===== src/rtl/fifo_pkt_writer.sv =====
// fifo_pkt_writer: write-side packet framer for the asynchronous FIFO (wr_clk domain).
// Collects up to MAX_LEN payload bytes, then emits header, payload and checksum
// into the FIFO, throttled by fifo_full. Oversize packets are truncated and the
// remainder of the input packet is discarded.
module fifo_pkt_writer #(
    parameter int unsigned MAX_LEN = 16
) (
    input  logic       wr_clk,
    input  logic       rst,
    input  logic [7:0] s_data,
    input  logic       s_valid,
    input  logic       s_last,
    output logic       s_ready,
    input  logic       fifo_full,
    output logic       fifo_wr_en,
    output logic [7:0] fifo_din,
    output logic [7:0] pkt_count,
    output logic [7:0] trunc_count
);

    localparam int unsigned AW        = (MAX_LEN > 1) ? $clog2(MAX_LEN) : 1;
    localparam logic [4:0]  MAX_LEN_W = 5'(MAX_LEN);

    typedef enum logic [2:0] {
        COLLECT,
        HDR,
        PAYLOAD,
        CSUM,
        DISCARD
    } state_t;

    state_t      state_q, state_d;
    logic [4:0]  len_q, len_d;
    logic [4:0]  idx_q, idx_d;
    logic [7:0]  sum_q, sum_d;
    logic        trunc_q, trunc_d;
    logic [7:0]  pkt_count_q, pkt_count_d;
    logic [7:0]  trunc_count_q, trunc_count_d;
    logic [7:0]  mem_q [MAX_LEN];

    logic        accept;
    logic [7:0]  header_w;
    logic [7:0]  csum_w;
    logic [4:0]  len_inc;

    assign s_ready     = !rst && (state_q == COLLECT || state_q == DISCARD);
    assign accept      = s_valid && s_ready;
    assign fifo_wr_en  = (state_q == HDR || state_q == PAYLOAD || state_q == CSUM) && !fifo_full;
    assign header_w    = {trunc_q, 2'b00, len_q};
    assign csum_w      = 8'h00 - (header_w + sum_q);
    assign len_inc     = len_q + 5'd1;
    assign pkt_count   = pkt_count_q;
    assign trunc_count = trunc_count_q;

    // Payload buffer: captures accepted bytes while collecting (no reset needed).
    always_ff @(posedge wr_clk) begin
        if (state_q == COLLECT && accept) begin
            mem_q[len_q[AW-1:0]] <= s_data;
        end
    end

    // State and counter registers with asynchronous reset.
    always_ff @(posedge wr_clk or posedge rst) begin
        if (rst) begin
            state_q       <= COLLECT;
            len_q         <= '0;
            idx_q         <= '0;
            sum_q         <= '0;
            trunc_q       <= 1'b0;
            pkt_count_q   <= '0;
            trunc_count_q <= '0;
        end else begin
            state_q       <= state_d;
            len_q         <= len_d;
            idx_q         <= idx_d;
            sum_q         <= sum_d;
            trunc_q       <= trunc_d;
            pkt_count_q   <= pkt_count_d;
            trunc_count_q <= trunc_count_d;
        end
    end

    // Next-state logic; output states advance only on a cycle that writes the FIFO.
    always_comb begin
        state_d       = state_q;
        len_d         = len_q;
        idx_d         = idx_q;
        sum_d         = sum_q;
        trunc_d       = trunc_q;
        pkt_count_d   = pkt_count_q;
        trunc_count_d = trunc_count_q;
        unique case (state_q)
            COLLECT: begin
                if (accept) begin
                    len_d = len_inc;
                    sum_d = sum_q + s_data;
                    if (s_last) begin
                        trunc_d = 1'b0;
                        state_d = HDR;
                    end else if (len_inc == MAX_LEN_W) begin
                        trunc_d = 1'b1;
                        state_d = HDR;
                    end
                end
            end
            HDR: begin
                if (fifo_wr_en) begin
                    idx_d   = '0;
                    state_d = PAYLOAD;
                end
            end
            PAYLOAD: begin
                if (fifo_wr_en) begin
                    if (idx_q == len_q - 5'd1) begin
                        state_d = CSUM;
                    end else begin
                        idx_d = idx_q + 5'd1;
                    end
                end
            end
            CSUM: begin
                if (fifo_wr_en) begin
                    pkt_count_d   = pkt_count_q + 8'd1;
                    trunc_count_d = trunc_count_q + {7'b0, trunc_q};
                    state_d       = trunc_q ? DISCARD : COLLECT;
                    len_d         = '0;
                    sum_d         = '0;
                    idx_d         = '0;
                    trunc_d       = 1'b0;
                end
            end
            DISCARD: begin
                if (accept && s_last) begin
                    state_d = COLLECT;
                end
            end
            default: state_d = COLLECT;
        endcase
    end

    // FIFO write data mux selected by the current output state.
    always_comb begin
        fifo_din = '0;
        unique case (state_q)
            HDR:     fifo_din = header_w;
            PAYLOAD: fifo_din = mem_q[idx_q[AW-1:0]];
            CSUM:    fifo_din = csum_w;
            default: fifo_din = '0;
        endcase
    end

endmodule

===== config.mk =====
export PLATFORM = asap7
export DESIGN_NAME = fifo_pkt_writer
export DESIGN_NICKNAME = d
export VERILOG_FILES = /design/src/rtl/fifo_pkt_writer.sv
export SDC_FILE = /design/constraint.sdc
export NUM_CORES = 1
export LEC_CHECK = 0
export BUFFER_PORTS_ARGS = -buffer_cell BUFx2_ASAP7_75t_R
export CAP_MARGIN = 20
export CORE_ASPECT_RATIO = 1.5
export CORE_MARGIN = 1.5
export CORE_UTILIZATION = 40
export CORNER = WC
export CTS_CLUSTER_DIAMETER = 15
export DETAILED_ROUTE_END_ITERATION = 10
export GPL_ROUTABILITY_DRIVEN = 0
export MAX_ROUTING_LAYER = M5
export SETUP_SLACK_MARGIN = 30.0
export SLEW_MARGIN = 20
export SYNTH_ARGS = -nofsm -noshare
export SYNTH_HDL_FRONTEND = slang
export SYNTH_SLANG_ARGS = --single-unit

===== constraint.sdc =====
# times in ps, capacitances in fF
create_clock -name wr_clk -period 1651 [get_ports wr_clk]
set_clock_uncertainty 15 [all_clocks]
set_input_delay 0 -clock wr_clk [delete_from_list [all_inputs] [get_ports wr_clk]]
set_output_delay 0 -clock wr_clk [all_outputs]
set_load 3 [all_outputs]

==> impl_results.md, run 1 <==
* Status: finished clean
* Most frequent cells in the layout: NAND2x1 (135), DFFHQNx1 (128), INVx1 (113)
* Flops & latches, synth at 166
* WL final at 2.920 mm
* Vias in the first global route at 8028
* Synth area leaders: DFFHQNx1 (28%), DFFASRHQNx1 (11%), NAND2x1 (9.0%)
* Worst r2r src: state_q[0]$_DFFE_PP0P_
* Share of layout cells above drive strength 1 at 0.3247
* Antenna diodes at 0
* I/O pin cnt at 39
* Mapped Cells at 1045
* Clock transition at path regs at 19 ps
* Worst setup EP type: output port
* Fmax at 1161 MHz
* Critical path arrival at 846 ps
* Share of Yosys cell area claimed by the top area cell type at 0.2831
* Slowest CP cell: BUFx2
* Die Ht at 25.24 um
* DP HPWL at 1.982 mm
* Storage cell area at 51.73 sq um
* Max Buffers Root-to-Sink at 2
* RSZ-0062 raised after global routing: no
* # hold bufs at CTS at 40
* Syn Std Cell Area at 131.9 sq um
* Cell Rows at 81
* R2R Path End: mem_q[6][4]$_DFFE_PP_
* Worst rel slew slack at 0.2379
* Min-delay src: s_valid
* Power Density at 3310 nW/um^2
* CTS Root Cell: BUFx8
* CP Data Required Time at 1636 ps
* Worst-case reg-to-reg path depth at 6
* Routed Antenna Nets at 0
* Clock power frac at 0.223
* Footprint of the multi-input gates at 67.56 sq um
* Internal reg-to-reg setup slack at 1044 ps
* Synth area leader: DFFHQNx1
* Final worst path period need at 861.5 ps
* NetSw at 0.1643 mW
* Routed len/inst at 2.281 um
* Final nets at 1123
* Critical path type: flop to output port
* Setup Fix Bufs, Post-CTS at 0
* Starting Density at 0.4075
* Worst setup SP type: flop
* Max_cap viols at 0
* Post-synth ARST share at 0.2289
* Post-route total power at 0.4840 mW
* # fillers at 1672
* GRT Residual Overflow at 0
* Lkg Pwr at 1694 nW
* Largest net degree at the start of global routing at 82
* DR iter-0 viols at 111
* Worst skew pair latency at 115 ps
* Final Setup Violations at 0
* Router iterations before antenna repair at 5
* Sequential fraction of the synthesis area at 0.3923
* DIE WIDTH at 17.82 um
* Sw frac at 0.3395
* Crit-path cells: BUFx2, BUFx5, BUFx16f, BUFx16f, NAND2x1, OA211x2, OR3x1, AO33x2, OR2x2, AO21x1, BUFx2
* Combinational power share at 0.459
* Full die area at 449.8 sq um
* Crit Path Max Fanout at 40
* Fin. Hold Viols at 0
* Hold Crit Endpoint: state_q[2]$_DFFE_PP0P_
* Crit share post-route at 0.5218
* Tightest Pin Transition at 243.9 ps
* Area delta synth->final at 10.90%
* Port bufs at 38
* H-tree Lvls at 4
* Crit-path max cell delay at 122 ps
* Cts bufs inserted at 17
* Commonest non-fill, non-tap cell in the layout: NAND2x1
* Via/cell ratio at 7.020
* Internal Pwr Total at 0.3180 mW
* GRT Util Overall at 0.1019
* Sequential Power Share at 0.318
* Vias at 8985
* Worst VDD drop at 0.001677 V
* CTS tree: done
* Max-slew violation count at 0
* Mapped Avg Cell Area at 0.1262 sq um
* Hold path depth at 6
* Residual DRC count at 0
* Synth Flop Type: DFFHQNx1
* Yosys warnings at 1
* Hold WC Path Type: primary input to flop
* Post-route setup TNS at 0 ps
* Sink Count at 166
* Post-synthesis cell type count at 40
* Core Region at 323.6 sq um
* Post-cts resize count at 0
* First-pass GRT wire length at 4.423 mm
how the worst max path moves through the flow:
stage / startpoint / endpoint / slack (ps)
floorplan: len_q[3]$_DFFE_PP0P_ / fifo_din[5] / 1095
global placement: idx_q[0]$_DFFE_PP0P_ / fifo_din[0] / 827
detailed placement: idx_q[0]$_DFFE_PP0P_ / fifo_din[0] / 819
CTS: idx_q[0]$_DFFE_PP0P_ / fifo_din[0] / 690
global route: idx_q[0]$_DFFE_PP0P_ / fifo_din[7] / 768
finish: idx_q[0]$_DFFE_PP0P_ / fifo_din[7] / 790
Yosys cell counts, drive strengths merged (14+ instances only):
library cell  count
AND2             29
AND3             23
AO21             97
AO32             14
BUF              95
DFFASRHQN        38
DFFHQN          128
INV             116
NAND2           135
NOR2             74
OA21             78
OA211            65
OR3              46
XNOR2            34
power groups by stage:
stage	Combinational [mW]	Clock [mW]	Sequential, mW
after global routing	0.232	0.113	0.155
after global placement	0.215	0	0.157
final	0.222	0.108	0.154
after CTS	0.218	0.109	0.155
after detailed placement	0.215	0	0.157
after floorplan	0.198	0	0.148
cell type report:
class / count / area share
tap: 162 / 0.03230
clock buffer: 26 / 0.04636
clock inverter: 6 / 0.002991
tie: 38 / 0.01137
inverter: 116 / 0.03500
multi-input combinational: 667 / 0.4620
sequential: 166 / 0.3537
timing repair buffer: 99 / 0.05623
metal layers:
metal	GRT usage	wire length, um	vias up
M2	0.1638	1109	5101
M5	0.02097	61	0
M7	-	0	-
M3	0.1758	1590	328
M1	-	-	3518
M6	-	0	0
M4	0.01640	159	38
metrics by stage:
| step | utilization | cells | worst slack [ps] | hold slack (ps) | instance area (sq um) |
|---|---|---|---|---|---|
| global placement | 0.4149 | 1196 | 827.2 | 23.20 | 134.3 |
| global route | 0.4519 | 1280 | 767.8 | 5.065 | 146.2 |
| floorplan | - | 1082 | 1095 | -2.277 | 133.5 |
| finish | 0.4519 | 1280 | 789.5 | 5.036 | 146.2 |
| CTS | 0.4462 | 1268 | 689.6 | 1.774 | 144.4 |
| detailed placement | 0.4149 | 1196 | 819.4 | 22.77 | 134.3 |
sequential cells by signal (all words and copies together), names as in the netlist:
| name | flops |
|---|---|
| mem_q | 128 |
| pkt_count | 8 |
| sum_q | 8 |
| trunc_count | 8 |
| idx_q | 5 |
| len_q | 5 |
| state_q | 3 |
| trunc_q | 1 |
logic make-up after synthesis:
family / after synthesis / share of synthesized area
other: 1 / 0.0003317
XOR/XNOR: 43 / 0.05241
AND/OR/NAND/NOR: 335 / 0.2268
AO/OA/AOI/OAI: 281 / 0.2225
flip-flops: 166 / 0.3923
adder cells (fa/ha/maj): 8 / 0.01073
buffers and inverters: 211 / 0.09498
worst max-delay path, delay by kind of cell (launching register included):
kind | cells | cell delay [ps]
AO/OA/AOI/OAI | 3 | 148
buffers and inverters | 5 | 329
flip-flops | 1 | 120
AND/OR/NAND/NOR | 3 | 102
(Power assumes the default switching activity.)
==> run 2: changes to the inputs <==
==> constraint.sdc (replaced) <==
# times in ps, capacitances in fF
create_clock -name wr_clk -period 840 [get_ports wr_clk]
set_clock_uncertainty 15 [all_clocks]
set_input_delay 0 -clock wr_clk [delete_from_list [all_inputs] [get_ports wr_clk]]
set_output_delay 0 -clock wr_clk [all_outputs]
set_load 3 [all_outputs]
==> impl_results.md, run 2 (synthesis gave the netlist of run 1 again) <==
* Final nets at 1117 (-0.53%)
* Critical path arrival at 710 ps (-136 ps)
* Worst skew pair latency at 118 ps (+3 ps)
* Lkg Pwr at 1662 nW (-1.9%)
* Fmax at 1379 MHz
* Worst setup EP type: output port
* Sink Count at 166 (unchanged)
* Slowest CP cell: DFFASRHQNx1
* Max Buffers Root-to-Sink at 2 (unchanged)
* Die Ht at 25.24 um (unchanged)
* Critical path type: flop to output port
* GRT Residual Overflow at 0 (unchanged)
* CTS Root Cell: BUFx8
* H-tree Lvls at 4 (unchanged)
* Final worst path period need at 725.2 ps
* Port bufs at 38 (unchanged)
* Router iterations before antenna repair at 4 (-1)
* Worst rel slew slack at 0.2560 (+0.01813)
* Status: finished clean
* Residual DRC count at 0 (unchanged)
* Vias in the first global route at 7852 (-2.2%)
* Tightest Pin Transition at 238.1 ps (-5.802 ps)
* Post-route total power at 0.9464 mW (+96%)
* Power Density at 6518 nW/um^2 (+97%)
* Max_cap viols at 0 (unchanged)
* Crit share post-route at 0.8634
* Sequential Power Share at 0.318 (about the same)
* Antenna diodes at 0 (unchanged)
* Cts bufs inserted at 17 (unchanged)
* DIE WIDTH at 17.82 um (unchanged)
* Core Region at 323.6 sq um (unchanged)
* Cell Rows at 81 (unchanged)
* Post-route setup TNS at 0 ps (unchanged)
* Hold WC Path Type: primary input to asynchronous set/reset pin
* DP HPWL at 1.944 mm (-1.9%)
* DR iter-0 viols at 183 (+65%)
* Routed Antenna Nets at 0 (unchanged)
* Sw frac at 0.3405 (+0.0009934)
* First-pass GRT wire length at 4.358 mm (-1.5%)
* GRT Util Overall at 0.1000 (-0.001870)
* Via/cell ratio at 6.970 (-0.70%)
* Placed Area at 134.4 sq um (about the same)
* Combinational power share at 0.454 (-0.005)
* RSZ-0062 raised after global routing: no
* Fin util at 0.4487 (-0.003244)
* Clock transition at path regs at 20 ps (about the same)
* Design area at 145.2 sq um (-0.72%)
* Routed len/inst at 2.243 um (-1.7%)
* CP Data Required Time at 825 ps (-811 ps)
* Starting Density at 0.4075 (unchanged)
* Crit-path max cell delay at 144 ps (+22 ps)
* Post-cts resize count at 0 (unchanged)
* I/O pin cnt at 39 (unchanged)
* Max-slew violation count at 0 (unchanged)
* Max reg flops at 128 (unchanged)
* WL final at 2.857 mm (-2.2%)
* Full die area at 449.8 sq um (unchanged)
* Clock power frac at 0.228 (+0.005)
* Vias at 8880 (-1.2%)
* NetSw at 0.3223 mW (+96%)
* CTS tree: done
* Crit-path cells: BUFx5, NAND2x1, OA211x2, OR3x1, AO33x2, OR2x2, AO21x1, BUFx2
* Most frequent cells in the layout: NAND2x1 (135), DFFHQNx1 (128), INVx1 (113)
* Largest net degree at the start of global routing at 47 (-43%)
* Share of layout cells above drive strength 1 at 0.3210 (-0.003644)
* Crit Path Max Fanout at 46 (+15%)
* Internal Pwr Total at 0.6225 mW (+96%)
* Worst setup SP type: flop
* Area delta synth->final at 10.11%
* Final Setup Violations at 0 (unchanged)
* Fin. Hold Viols at 0 (unchanged)
* Worst VDD drop at 0.002976 V (+77%)
* Commonest non-fill, non-tap cell in the layout: NAND2x1
[run 2: cell types whose count changed in the layout (fill, tap and decap cells not counted)]
cell	previous run	this run
INVx5	0	1
BUFx6f	1	0
BUFx3	1	3
INVx3	6	3
INVx2	3	5
BUFx4f	10	6
BUFx10	3	1
BUFx16f	18	16
BUFx24	1	2
[run 2: repair_timing]
action / in CTS / in global routing
endpoints found under the hold margin: 149 / 0
setup buffers: 0 / 0
hold buffers: 41 / 0
[run 2: final timing paths]
| check | from | to | slack, ps | cells after the start |
|---|---|---|---|---|
| setup / recovery | idx_q[0]$_DFFE_PP0P_ | fifo_din[7] | 115 | 8 |
| max in group asynchronous | rst | sum_q[7]$_DFFE_PP0P_ | 697 | 6 |
| setup reg to reg | state_q[0]$_DFFE_PP0P_ | mem_q[13][5]$_DFFE_PP_ | 217 | 5 |
| hold reg to reg | mem_q[2][0]$_DFFE_PP_ | mem_q[2][0]$_DFFE_PP_ | 82 | 2 |
| min in group wr_clk | s_valid | state_q[2]$_DFFE_PP0P_ | 2 | 6 |
| hold / removal | rst | trunc_q$_DFFE_PP0P_ | 2 | 6 |
[run 2: routing by layer]
metal  part of all wire  GRT usage  up-vias  routed length (um)
M6                    0          -        0                   0
M2                 0.39     0.1655     5034                1102
M7                    0          -        -                   0
M5                0.023    0.02149        0                  67
M3                 0.54     0.1686      301                1537
M4                0.053    0.01520       39                 150
M1                    -          -     3506                   -
[run 2: worst max-delay path: cells and delay by family (launching register included)]
family,cells,cell delay (ps)
AND/OR/NAND/NOR,3,119
buffers and inverters,2,142
AO/OA/AOI/OAI,3,160
flip-flops,1,144
[run 2: final cells by class]
| type | instances | area (sq um) |
|---|---|---|
| multi-input cells | 667 | 67.56 |
| tie cells | 38 | 1.662 |
| fillers | 1678 | 178.4 |
| clock inverters | 6 | 0.4374 |
| flip-flops and latches | 166 | 51.73 |
| repair buffers | 93 | 7.042 |
| well taps | 162 | 4.724 |
| inverters | 116 | 5.118 |
| clock buffers | 26 | 6.911 |
[run 2: power groups by stage]
stage	logic, mW	clock network (mW)	registers (mW)
after global routing	0.451	0.225	0.304
after detailed placement	0.427	0	0.306
final	0.430	0.216	0.301
after floorplan	0.388	0	0.290
after CTS	0.432	0.218	0.301
after global placement	0.426	0	0.306
[run 2: per-stage QoR]
stage / std cells / hold WS [ps] / setup slack (ps)
after floorplan: 1082 / -2.277 / 284.5
after CTS: 1270 / 1.764 / 112.3
after global routing: 1274 / 0.4821 / 90.64
after global placement: 1197 / 16.35 / 229.4
after detailed placement: 1197 / 16.51 / 225.5
final: 1274 / 1.857 / 114.8
==> run 3: changes to the inputs <==
--- a/config.mk
+++ b/config.mk
@@ -14,8 +14,11 @@
 export CTS_CLUSTER_DIAMETER = 15
 export DETAILED_ROUTE_END_ITERATION = 10
 export GPL_ROUTABILITY_DRIVEN = 0
+export GPL_TIMING_DRIVEN = 0
 export MAX_ROUTING_LAYER = M5
+export PLACE_DENSITY_LB_ADDON = 0.25
 export SETUP_SLACK_MARGIN = 30.0
+export SKIP_LAST_GASP = 1
 export SLEW_MARGIN = 20
 export SYNTH_ARGS = -nofsm -noshare
 export SYNTH_HDL_FRONTEND = slang
==> impl_results.md, run 3 (synthesis gave the netlist of run 1 again) <==
* WL M2 at 1.251 mm (+14%)
* H-tree Lvls at 4 (unchanged)
* DP HPWL at 2.571 mm (+32%)
* Power Density at 6619 nW/um^2 (+1.5%)
* Lkg Pwr at 1804 nW (+8.6%)
* Tightest Pin Transition at 159.3 ps (-78.72 ps)
* Worst rel slew slack at 0.5020 (+0.2460)
* GRT Util Overall at 0.1222 (+0.02212)
* Fin cells at 1347 (+5.7%)
* Worst VDD drop at 0.002675 V (-10%)
* Largest net degree at the start of global routing at 39 (-17%)
* Clock transition at path regs at 21 ps (about the same)
* Post-route setup TNS at 0 ps (unchanged)
* Most frequent cells in the layout: BUFx2 (140), NAND2x1 (135), DFFHQNx1 (128)
* Starting Density at 0.4075 (unchanged)
* First-pass GRT wire length at 5.132 mm (+18%)
* Via/cell ratio at 7.212 (+3.5%)
* Crit-path max cell delay at 125 ps (-19 ps)
* DR iter-0 viols at 189 (+3.3%)
* Cts bufs inserted at 17 (unchanged)
* Worst setup SP type: flop
* Max Buffers Root-to-Sink at 2 (unchanged)
* Cell Rows at 81 (unchanged)
* Routed wl M4 at 221 um (+47%)
* Commonest non-fill, non-tap cell in the layout: BUFx2
* Worst setup EP type: output port
* Crit-path cells: BUFx2, AND2x2, FAx1, INVx1, AO32x1, XNOR2x2, AO32x1, BUFx2, BUFx2
* GRT Residual Overflow at 0 (unchanged)
* Final Setup Violations at 0 (unchanged)
* Area delta synth->final at 14.88%
* WL final at 3.564 mm (+25%)
* RSZ-0062 raised after global routing: no
* Post-Place Cells at 1275 (+6.5%)
* Core Region at 323.6 sq um (unchanged)
* Critical path type: flop to output port
* Max-slew violation count at 0 (unchanged)
* Final nets at 1190 (+6.5%)
* Routed len/inst at 2.646 um (+18%)
* Vias in the first global route at 8598 (+9.5%)
* Antenna diodes at 0 (unchanged)
* Status: finished clean
* Residual DRC count at 0 (unchanged)
* Routed Antenna Nets at 0 (unchanged)
* CTS Root Cell: BUFx8
* Max_cap viols at 0 (unchanged)
* Max reg flops at 128 (unchanged)
* Hold WC Path Type: primary input to flop
* Die Ht at 25.24 um (unchanged)
* Crit Path Max Fanout at 10 (-78%)
* M3 routed WL at 2.011 mm (+31%)
* Router iterations before antenna repair at 4 (unchanged)
* Full die area at 449.8 sq um (unchanged)
* I/O pin cnt at 39 (unchanged)
* Sink Count at 166 (unchanged)
* Fin. Hold Viols at 0 (unchanged)
* Vias at 9714 (+9.4%)
* Fmax at 1289 MHz (-6.5%)
* Worst skew pair latency at 116 ps (-2 ps)
* Share of layout cells above drive strength 1 at 0.3629 (+0.04183)
* CP Data Required Time at 825 ps (about the same)
* DIE WIDTH at 17.82 um (unchanged)
* Crit share post-route at 0.9237 (+0.06035)
* Final worst path period need at 775.9 ps (+50.70 ps)
* Slowest CP cell: DFFASRHQNx1
* CTS tree: done
* Critical path arrival at 761 ps (+51 ps)
* Most used cell, CP: BUFx2
* Port bufs at 31 (-18%)
run 3: changes by cell type in the layout (fill, tap and decap cells not counted), sizes merged:
cell	change
BUF	+73
run 3: path summary, 6_finish.rpt:
check | start | endpoint | slack [ps] | cells after the start
setup reg to reg | state_q[2]$_DFFE_PP0P_ | mem_q[10][0]$_DFFE_PP_ | 283 | 8
max in group asynchronous | rst | len_q[4]$_DFFE_PP0P_ | 750 | 6
hold reg to reg | mem_q[5][1]$_DFFE_PP_ | mem_q[5][1]$_DFFE_PP_ | 82 | 2
setup / recovery | len_q[3]$_DFFE_PP0P_ | fifo_din[5] | 64 | 9
hold / removal | fifo_full | trunc_count[0]$_DFFE_PP0P_ | 0.6 | 4
min in group asynchronous | rst | trunc_count[6]$_DFFE_PP0P_ | 5 | 6
run 3: through the flow:
step | instance area [sq um] | utilization | hold WS [ps] | worst slack [ps] | power (mW)
after floorplan | 133.5 | - | -2.277 | 284.5 | 0.6774
after global placement | 140.5 | 0.4341 | 46.42 | 195.2 | 0.7676
after detailed placement | 140.5 | 0.4341 | 46.71 | 193.9 | 0.7684
after CTS | 151.5 | 0.4681 | 0.05816 | 67.07 | 1.002
after global routing | 151.5 | 0.4681 | 0.6809 | 37.57 | 1.029
final | 151.5 | 0.4681 | 0.6483 | 64.08 | 1.003
run 3: area by class of cell:
cell class / count / area, sq um
tap: 162 / 4.724
clock inverter: 6 / 0.5540
multi-input combinational: 667 / 67.56
buffer: 95 / 7.407
inverter: 116 / 5.132
sequential: 166 / 51.73
fill: 1696 / 172.1
timing repair buffer: 71 / 5.249
tie: 38 / 1.662
clock buffer: 26 / 7.465
run 3: power breakdown:
| group | switching [mW] | internal, mW |
|---|---|---|
| Combinational | 0.233 | 0.246 |
| Clock | 0.0806 | 0.152 |
| Sequential | 0.0369 | 0.253 |
run 3: critical path, delay by kind of cell (launching register included):
kind,cells,cell delay [ps]
buf+inv,4,181
flops,1,125
fa+ha+maj,1,124
compound gates,2,105
xor+xnor,1,60
simple gates,1,46
run 3: metal layers:
layer | track usage | vias to the layer above | part of all wire
M1 | - | 3652 | -
M2 | 0.1870 | 5515 | 0.35
M3 | 0.2226 | 484 | 0.56
M4 | 0.01649 | 63 | 0.062
M5 | 0.02255 | 0 | 0.022
M6 | - | 0 | 0
M7 | - | - | 0
run 3: what timing repair did:
item	in CTS	in global routing
hold endpoints to repair	164	0
setup endpoints to repair	0	0
hold buffers	40	0
setup buffers	0	0
